`src/rtl/bus_arbiter_if.sv`:
```
// Pi transaction handshake and SRAM/IO bus pins shared by the arbiter.
// The slave modport is the arbiter side; master is the SPI bridge + SRAM pin side.
interface bus_arbiter_if #(
    parameter int ADDR_WIDTH = 17,
    parameter int DATA_WIDTH = 8
);
    logic                  pi_req;
    logic                  pi_rw;
    logic [ADDR_WIDTH-1:0] pi_addr;
    logic [DATA_WIDTH-1:0] pi_wdata;
    logic                  pi_ack;
    logic [DATA_WIDTH-1:0] pi_rdata;
    logic                  pi_err;

    logic [ADDR_WIDTH-1:0] ram_addr;
    logic [DATA_WIDTH-1:0] ram_din;
    logic [DATA_WIDTH-1:0] ram_dout;
    logic                  ram_dout_oe;
    logic                  ram_oe_n;
    logic                  ram_we_n;

    modport master (
        output pi_req, pi_rw, pi_addr, pi_wdata, ram_din,
        input  pi_ack, pi_rdata, pi_err, ram_addr, ram_dout, ram_dout_oe, ram_oe_n, ram_we_n
    );

    modport slave (
        input  pi_req, pi_rw, pi_addr, pi_wdata, ram_din,
        output pi_ack, pi_rdata, pi_err, ram_addr, ram_dout, ram_dout_oe, ram_oe_n, ram_we_n
    );
endinterface

```
`src/rtl/bus_arbiter.sv`:
```
// Shares the SRAM/IO bus between the Pi (one latched transaction per full Pi slot) and the 6502.
// Optional pending-request abort is enabled with `define BUS_ARBITER_TIMEOUT_EN.
module bus_arbiter #(
    parameter int ADDR_WIDTH     = 17,
    parameter int DATA_WIDTH     = 8,
    parameter int TIMEOUT_CYCLES = 64
) (
    input  logic                  clk16,
    input  logic                  reset_n,
    input  logic                  pi_select,
    input  logic                  pi_strobe,
    input  logic                  cpu_select,
    input  logic                  cpu_strobe,
    input  logic [15:0]           cpu_addr,
    input  logic                  cpu_rw,
    input  logic [DATA_WIDTH-1:0] cpu_wdata,
    output logic                  bus_conflict,
    bus_arbiter_if.slave          bus
);
    localparam logic [1:0] IDLE    = 2'd0;
    localparam logic [1:0] PENDING = 2'd1;
    localparam logic [1:0] ACTIVE  = 2'd2;
    localparam logic [1:0] DONE    = 2'd3;

    logic [1:0]            state;
    logic                  pi_sel_q;
    logic                  rise;
    logic                  fall;
    logic                  rw_q;
    logic [ADDR_WIDTH-1:0] addr_q;
    logic [DATA_WIDTH-1:0] wdata_q;
    logic [ADDR_WIDTH-1:0] hold_addr;

    assign rise = pi_select & ~pi_sel_q;
    assign fall = ~pi_select & pi_sel_q;

`ifdef BUS_ARBITER_TIMEOUT_EN
    localparam int CNT_WIDTH = $clog2(TIMEOUT_CYCLES + 1);

    logic [CNT_WIDTH-1:0] wait_cnt;
    logic                 expired;
    logic                 err_q;

    assign expired = (wait_cnt == CNT_WIDTH'(TIMEOUT_CYCLES - 1));

    always_ff @(posedge clk16 or negedge reset_n) begin
        if (!reset_n) begin
            wait_cnt <= '0;
            err_q    <= 1'b0;
        end else begin
            wait_cnt <= (state == PENDING && !rise) ? wait_cnt + 1'b1 : '0;
            if (state == PENDING && !rise && expired)
                err_q <= 1'b1;
            else if (state == IDLE)
                err_q <= 1'b0;
        end
    end

    assign bus.pi_err = (state == DONE) & err_q;
`else
    logic unused_timeout;
    assign unused_timeout = ^TIMEOUT_CYCLES;
    assign bus.pi_err     = 1'b0;
`endif

    // NOTE: all state here is written with <= so every register samples pre-edge values.
    always_ff @(posedge clk16 or negedge reset_n) begin
        if (!reset_n) begin
            state        <= IDLE;
            pi_sel_q     <= 1'b0;
            rw_q         <= 1'b0;
            addr_q       <= '0;
            wdata_q      <= '0;
            hold_addr    <= '0;
            bus.pi_rdata <= '0;
            bus_conflict <= 1'b0;
        end else begin
            pi_sel_q  <= pi_select;
            hold_addr <= bus.ram_addr;
            if (pi_select && cpu_select)
                bus_conflict <= 1'b1;

            case (state)
                IDLE: begin
                    if (bus.pi_req) begin
                        rw_q    <= bus.pi_rw;
                        addr_q  <= bus.pi_addr;
                        wdata_q <= bus.pi_wdata;
                        state   <= PENDING;
                    end
                end
                PENDING: begin
                    // Only a fresh rise starts the access, so a partial slot is never used.
                    if (rise)
                        state <= ACTIVE;
`ifdef BUS_ARBITER_TIMEOUT_EN
                    else if (expired)
                        state <= DONE;
`endif
                end
                ACTIVE: begin
                    if (rw_q && pi_strobe)
                        bus.pi_rdata <= bus.ram_din;
                    if (fall)
                        state <= DONE;
                end
                default: state <= IDLE;
            endcase
        end
    end

    assign bus.pi_ack = (state == DONE);

    // NOTE: every output gets a default first, so no path through this block infers a latch.
    always_comb begin
        bus.ram_addr    = hold_addr;
        bus.ram_dout    = '0;
        bus.ram_dout_oe = 1'b0;
        bus.ram_oe_n    = 1'b1;
        bus.ram_we_n    = 1'b1;
        if (state == ACTIVE) begin
            bus.ram_addr = addr_q;
            if (rw_q) begin
                bus.ram_oe_n = 1'b0;
            end else begin
                bus.ram_dout    = wdata_q;
                bus.ram_dout_oe = 1'b1;
                bus.ram_we_n    = ~pi_strobe;
            end
        end else if (cpu_select) begin
            bus.ram_addr = ADDR_WIDTH'(cpu_addr);
            bus.ram_oe_n = ~cpu_rw;
            if (!cpu_rw) begin
                bus.ram_dout    = cpu_wdata;
                bus.ram_dout_oe = 1'b1;
                bus.ram_we_n    = ~cpu_strobe;
            end
        end
    end
endmodule

```
`src/flat_wrapper.sv`:
```
// flat-port wrapper written by rule: the top's interface ports become plain ports
module bus_arbiter_flat 
#(
    parameter int ADDR_WIDTH     = 17,
    parameter int DATA_WIDTH     = 8,
    parameter int TIMEOUT_CYCLES = 64
)
  (clk16, reset_n, pi_select, pi_strobe, cpu_select, cpu_strobe, cpu_addr, cpu_rw, cpu_wdata, bus_conflict, bus_pi_req, bus_pi_rw, bus_pi_addr, bus_pi_wdata, bus_ram_din, bus_pi_ack, bus_pi_rdata, bus_pi_err, bus_ram_addr, bus_ram_dout, bus_ram_dout_oe, bus_ram_oe_n, bus_ram_we_n);
  bus_arbiter_if #(.ADDR_WIDTH(ADDR_WIDTH), .DATA_WIDTH(DATA_WIDTH)) bus_i ();
  input  logic clk16;
  input  logic reset_n;
  input  logic pi_select;
  input  logic pi_strobe;
  input  logic cpu_select;
  input  logic cpu_strobe;
  input  logic [15:0] cpu_addr;
  input  logic cpu_rw;
  input  logic [DATA_WIDTH-1:0] cpu_wdata;
  output logic bus_conflict;
  input wire logic [$bits(bus_i.pi_req)-1:0] bus_pi_req;
  input wire logic [$bits(bus_i.pi_rw)-1:0] bus_pi_rw;
  input wire logic [$bits(bus_i.pi_addr)-1:0] bus_pi_addr;
  input wire logic [$bits(bus_i.pi_wdata)-1:0] bus_pi_wdata;
  input wire logic [$bits(bus_i.ram_din)-1:0] bus_ram_din;
  output wire logic [$bits(bus_i.pi_ack)-1:0] bus_pi_ack;
  output wire logic [$bits(bus_i.pi_rdata)-1:0] bus_pi_rdata;
  output wire logic [$bits(bus_i.pi_err)-1:0] bus_pi_err;
  output wire logic [$bits(bus_i.ram_addr)-1:0] bus_ram_addr;
  output wire logic [$bits(bus_i.ram_dout)-1:0] bus_ram_dout;
  output wire logic [$bits(bus_i.ram_dout_oe)-1:0] bus_ram_dout_oe;
  output wire logic [$bits(bus_i.ram_oe_n)-1:0] bus_ram_oe_n;
  output wire logic [$bits(bus_i.ram_we_n)-1:0] bus_ram_we_n;
  assign bus_i.pi_req = bus_pi_req;
  assign bus_i.pi_rw = bus_pi_rw;
  assign bus_i.pi_addr = bus_pi_addr;
  assign bus_i.pi_wdata = bus_pi_wdata;
  assign bus_i.ram_din = bus_ram_din;
  assign bus_pi_ack = bus_i.pi_ack;
  assign bus_pi_rdata = bus_i.pi_rdata;
  assign bus_pi_err = bus_i.pi_err;
  assign bus_ram_addr = bus_i.ram_addr;
  assign bus_ram_dout = bus_i.ram_dout;
  assign bus_ram_dout_oe = bus_i.ram_dout_oe;
  assign bus_ram_oe_n = bus_i.ram_oe_n;
  assign bus_ram_we_n = bus_i.ram_we_n;
  bus_arbiter #(.ADDR_WIDTH(ADDR_WIDTH), .DATA_WIDTH(DATA_WIDTH), .TIMEOUT_CYCLES(TIMEOUT_CYCLES)) u_core (.clk16(clk16), .reset_n(reset_n), .pi_select(pi_select), .pi_strobe(pi_strobe), .cpu_select(cpu_select), .cpu_strobe(cpu_strobe), .cpu_addr(cpu_addr), .cpu_rw(cpu_rw), .cpu_wdata(cpu_wdata), .bus_conflict(bus_conflict), .bus(bus_i));
endmodule
```
`config.mk`:
```
export PLATFORM = ihp-sg13g2
export DESIGN_NAME = bus_arbiter_flat
export DESIGN_NICKNAME = d
export VERILOG_FILES = /design/src/rtl/bus_arbiter_if.sv /design/src/rtl/bus_arbiter.sv /design/src/flat_wrapper.sv
export SDC_FILE = /design/constraint.sdc
export NUM_CORES = 1
export LEC_CHECK = 0
export BUFFER_PORTS_ARGS = -buffer_cell sg13g2_buf_4
export CAP_MARGIN = 20
export CORE_ASPECT_RATIO = 1.25
export CORE_MARGIN = 24
export CORE_UTILIZATION = 33
export DETAILED_ROUTE_END_ITERATION = 8
export MAX_ROUTING_LAYER = Metal4
export SKIP_LAST_GASP = 1
export SYNTH_ARGS = -nofsm -noshare
export SYNTH_HDL_FRONTEND = slang
export SYNTH_SLANG_ARGS = --single-unit
```
`constraint.sdc`:
```
create_clock -name clk16 -period 2.2 [get_ports clk16]
set_input_delay 0.11 -clock clk16 [delete_from_list [all_inputs] [get_ports clk16]]
set_output_delay 0.11 -clock clk16 [all_outputs]
set_load 0.03 [all_outputs]
```
==> results of run 1 <==
## cell type report
| type | instances | area (um2) |
|---|---|---|
| Clock buffer | 9 | 131 |
| Clock inverter | 1 | 5.44 |
| Inverter | 10 | 56.2 |
| Tie cell | 1 | 7.26 |
| Fill cell | 760 | 6830 |
| Multi-Input combinational cell | 136 | 1570 |
| Sequential cell | 55 | 2690 |
| Timing Repair Buffer | 129 | 1700 |
## power by group
group          internal, W  switching (W)  total, W
registers          0.00194       0.000144   0.00209
logic             0.000561       0.000519   0.00108
clock network     0.000152       0.000206  0.000359
total              0.00266       0.000868   0.00353
## per-stage QoR
stage | area [um2] | total power [W] | std cells
global placement | 6010 | 0.00319 | 330
global route | 6160 | 0.00370 | 341
finish | 6160 | 0.00353 | 341
floorplan | 4510 | 0.00275 | 216
detailed placement | 6010 | 0.00321 | 330
CTS | 6160 | 0.00357 | 341
## flip-flops by register name, summed over array words and instances (netlist names)
| name | flops |
|---|---|
| u_core.rw_q | 1 |
| u_core.bus.pi_rdata | 8 |
| u_core.pi_sel_q | 1 |
| u_core.bus_conflict | 1 |
| u_core.addr_q | 17 |
| u_core.state | 2 |
| u_core.hold_addr | 17 |
| u_core.wdata_q | 8 |
## worst reg2reg max path, stage delays in order (launching register included)
cell and delay (ps):
dfrbpq_1 240, nor3_1 320, buf_2 220, buf_1 230, mux2_1 210
## timing repair
item / in CTS / in global routing
gates resized for setup: 0 / 0
hold buffers: 1 / 0
endpoints found under the hold margin: 1 / 0
## kinds of logic after synthesis
kind of cell / share of synthesized area (%)
AND/OR/NAND/NOR: 10.9
multiplexers: 13.7
buffers and inverters: 5.31
flip-flops: 59.8
other: 0.161
AO/OA/AOI/OAI: 10.2
## metal layers
| layer | routed length, um | vias up |
|---|---|---|
| Metal4 | 6 | 0 |
| Metal2 | 6390 | 776 |
| Metal3 | 4140 | 2 |
| Metal5 | 0 | - |
| Metal1 | - | 1027 |
## worst paths after layout
check	slack (ps)	to	from
max	750	bus_ram_addr[12]	u_core.state[1]
min	60	u_core.addr_q[11]	bus_pi_addr[11]
max reg2reg	860	u_core.addr_q[9]	u_core.state[0]
min reg2reg	300	u_core.bus_conflict	u_core.bus_conflict
max in group asynchronous	1460	u_core.wdata_q[0]	reset_n
min in group asynchronous	80	u_core.hold_addr[4]	reset_n
## placed cells by master, fill, tap and decap left out, drive strengths merged, types with 3 or more instances in the layout
cell / n
nand2b: 3
nand2: 18
inv: 11
a21o: 9
mux2: 34
nor3: 10
a21oi: 17
buf: 137
o21ai: 20
dfrbpq: 55
and2: 17
==> metrics.txt, run 1 <==
outcome=complete, no violations; Tap Cells=0; Setup-failing EPs final=0; DRT Wirelength=10500 um; TNS Setup=0 ps; WP data required=2090 ps; WHS Path Cells=2; Final Hold Violating Endpoints=0; Num CTS Buffers=9; setup bufs post-CTS=0; #FFs+latches synth=55; share of layout cells above drive strength 1=34.3%; DRC viols=0; pre-CTS setup slack=842 ps; YS warnings=1; port buffer count=103; crit path DAT=1340 ps; CP max-delay cell=dfrbpq_1; Max Clock Skew=5.44 ps; first-pass GRT wire length=15600 um; worst setup margin=747 ps; Core Area=13000 um2; drt first pass iters=3; Root Driver=buf_4; maximum vdd drop=5.37 mV; DPL Wire Length=8920 um; GR peak layer=Metal2; r2r worst-path depth=4; area fraction of the dominant cell type after synthesis=59.8%; GPL Wtd Cong=0.650; Metal4 Track Usage GR=0%; antenna cells=0; synthesis-to-layout area growth=36.6%; register area share after synthesis=59.8%; 1st-iter DRT viols=58; most common cell in the synthesized netlist=dfrbpq_1; GR Util Metal3=7.60%; Starting Density=34.7%; Syn Std Cell Area=4510 um2; crit-path cells=nor2b_2 > buf_1 > buf_1 > nand2_1 > o21ai_1 > buf_4; gr ovfl total=0; routed vias/inst=5.29; dominant cells by area after synthesis=dfrbpq_1 (60%), mux2_1 (14%), o21ai_1 (4.0%), a21oi_1 (3.4%), and2_1 (3.4%); CP delay by family, top=buffers and inverters; Die Wd=153 um; DIE HEIGHT=179 um; # IOs=105; max-fanout violation count=0; Die ar.=27300 um2; Post-DRT Antenna Nets=0; Synth Flop Type=dfrbpq_1; Lkg Pwr=471 nW; relative slew slack=86.2%; CTS tree=built; Mapped Avg Cell Area=20.9 um2; most frequent CP cell=buf_1; largest net degree at the start of global routing=9; Worst-Skew Late Latency=240 ps; CTS Sinks=55; CTS Buffer Depth=2; Max Slew Vio Count=0; worst-margin pin slew=346 ps; nets@finish=408; Vias=1805; CP max FO=8; Post-Syn Nets=282; Achievable Freq=688 MHz; fin crit period=1450 ps; H-tree depth=3; critical path's largest stage delay=230 ps; vias in the first global route=2069; Metal2 GRT Util=14.8%; cell depth of the worst setup path=6; GRT Util Overall=7.48%; Placement Rows=33; CP endpoint kind=output port; clk slew on worst S/H paths=50 ps; MaxCap Viol Count=0; Netlist cell types=23; CP bufs+invs=3; Post-Synthesis Cells=216; top cells by count, synth=dfrbpq_1 (55), mux2_1 (34), o21ai_1 (20); HP Class=input pin to flop; Fin Hold WS=57.4 ps; period utilization=66.0%; critical path type=flop to output port; DR WL/cell=30.9 um; utilization after layout=47.4%; RSZ-0062 raised after global routing=false; Worst setup SP type=flop; Pwr Density=572 nW/um2; initial antenna violation count=0; area leader, netlist=dfrbpq_1
Note: power is estimated with default switching activity, not from simulation.
==> inputs of run 2 (changes only) <==
- clock period: 2.2 -> 1.5 ns (I/O delays scaled with it)
==> metrics.txt, run 2 (same netlist as run 1, synthesis figures left out) <==
outcome=complete, no violations; DPL Wire Length=8830 um (-0.97%); drt first pass iters=4 (+1); Placement Rows=33 (unchanged); antenna cells=0 (unchanged); CP endpoint kind=output port; period utilization=91.4%; Post-DRT Antenna Nets=0 (unchanged); Die ar.=27300 um2 (unchanged); Root Driver=buf_4; vias in the first global route=2067 (-0.097%); reg-to-reg startpoint=u_core.state[0]; largest net degree at the start of global routing=9 (unchanged); HP Class=input pin to flop; dpl cell area=6020 um2 (+0.21%); clk slew on worst S/H paths=50 ps (about the same); Switching Power=0.00127 W (+46%); internal reg-to-reg setup slack=390 ps (-470 ps); RSZ-0062 raised after global routing=false; Vias=1887 (+4.5%); CTS Sinks=55 (unchanged); share of layout cells above drive strength 1=34.7% (+0.37 points); CTS Buffer Depth=2 (unchanged); pre-CTS setup slack=377 ps (-465 ps); Max Slew Vio Count=0 (unchanged); Pwr Density=829 nW/um2 (+45%); post-route cell area=6240 um2 (+1.3%); MaxCap Viol Count=0 (unchanged); Core Area=13000 um2 (unchanged); CP Launch Point=u_core.state[1]; Top Registers=u_core.addr_q: 17 flops, u_core.hold_addr: 17 flops; Clk network pwr share=10.0% (-0.2 points); nets@finish=413 (+1.2%); crit path DAT=1300 ps (-40 ps); fin crit period=1370 ps; critical path type=flop to output port; Max Clock Skew=7.16 ps (+1.72 ps); Num CTS Buffers=9 (unchanged); relative slew slack=90.6% (+4.4 points); internal power=0.00390 W (+47%); worst setup path endpoint=bus_ram_dout[6]; Worst setup SP type=flop; # IOs=105 (unchanged); Sw Share=24.5% (-0.17 points); Combinational Power Share=31.1% (+0.5 points); Final Hold Violating Endpoints=0 (unchanged); commonest non-fill, non-tap cell in the layout=buf_4; WP data required=1420 ps (-670 ps); total power=0.00517 W (+47%); first-pass GRT wire length=15300 um (-2.1%); sequential power share=58.9% (-0.3 points); port buffer count=103 (unchanged); initial antenna violation count=0 (unchanged); GPL Wtd Cong=0.651 (+0.18%); CTS tree=built; synthesis-to-layout area growth=38.3%; utilization after layout=48.0% (+0.60 points); DRC viols=0 (unchanged); H-tree depth=3 (unchanged); DIE HEIGHT=179 um (unchanged); Setup-failing EPs final=0 (unchanged); Starting Density=34.7% (unchanged); TNS Setup=0 ps (unchanged); Achievable Freq=729 MHz; worst-margin pin slew=236 ps (-110 ps); FILL cells=750 (-1.3%); routed vias/inst=5.45 (+3.0%); r2r worst-path depth=4 (unchanged); DR WL/cell=30.3 um (-2.0%); worst setup margin=129 ps (-619 ps); gr ovfl total=0 (unchanged); Tap Cells=0 (unchanged); R2R Path End=u_core.addr_q[8]; DRT Wirelength=10500 um (-0.57%); Die Wd=153 um (unchanged); Lkg Pwr=470 nW (-0.26%); Worst-Skew Late Latency=230 ps (about the same); max-fanout violation count=0 (unchanged); 1st-iter DRT viols=47 (-19%); GRT Util Overall=7.35% (-0.13 points); maximum vdd drop=6.53 mV (+22%); most frequent cells in the layout=buf_4 (112), dfrbpq_1 (55), mux2_1 (34); CP max FO=8 (unchanged)
==> run 2: cell types whose count changed in the layout (fill, tap and decap cells not counted) <==
cell / change
buf_2: +3
buf_1: -2
dlygate4sd3_1: +4
==> run 2: metrics by stage <==
| step | cells | hold slack, ps |
|---|---|---|
| global route | 346 | 0.636 |
| finish | 346 | 25.9 |
| CTS | 342 | 13.6 |
| global placement | 331 | 185 |
| floorplan | 216 | 107 |
| detailed placement | 331 | 184 |
==> run 2: worst max-delay path: stages (launching register included) <==
cell      delay, ps
dfrbpq_1        220
nor2b_2         120
buf_2           120
nor3_2          170
buf_1           190
a21o_1          140
buf_4           110
==> run 2: timing repair <==
item	in CTS	in global routing
endpoints found under the hold margin	1	4
resized for setup	0	0
setup buffers	0	0
setup endpoints to repair	0	0
hold buffers	1	4
==> run 2: power groups by stage <==
stage          clock, W  combinational (W)  sequential (W)
4_1_cts        0.000545            0.00164         0.00306
3_3_place_gp          0            0.00161         0.00307
2_1_floorplan         0           0.000930         0.00310
3_5_place_dp          0            0.00162         0.00309
5_1_grt        0.000603            0.00175         0.00310
6_report       0.000518            0.00161         0.00305
==> run 2: metal layers <==
metal   wire (um)  part of all wire, %  vias up  GRT usage, %
Metal4        135                  1.3        0             0
Metal1          -                    -     1037             -
Metal2       6180                   59      836          14.5
Metal5          0                    0        -             -
Metal3       4160                   40       14          7.48
==> run 2: cell type report <==
| type | count | area (um2) | area share (%) |
|---|---|---|---|
| Clock buffer | 9 | 131 | 2.09 |
| Clock inverter | 1 | 5.44 | 0.0873 |
| Inverter | 10 | 56.2 | 0.902 |
| Multi-Input combinational cell | 136 | 1570 | 25.1 |
| Sequential cell | 55 | 2690 | 43.2 |
| Tie cell | 1 | 7.26 | 0.116 |
| Timing Repair Buffer | 134 | 1770 | 28.5 |
==> run 2: worst min-delay path by stage <==
stage | start | end | cells past startpoint | slack (ps)
after floorplan | pi_select | u_core.pi_sel_q | 0 | 110
after global placement | pi_select | u_core.pi_sel_q | 1 | 180
after detailed placement | pi_select | u_core.pi_sel_q | 1 | 180
after CTS | bus_pi_addr[7] | u_core.addr_q[7] | 2 | 10
after global routing | bus_pi_wdata[2] | u_core.wdata_q[2] | 2 | 0.6
final | bus_pi_addr[7] | u_core.addr_q[7] | 2 | 30
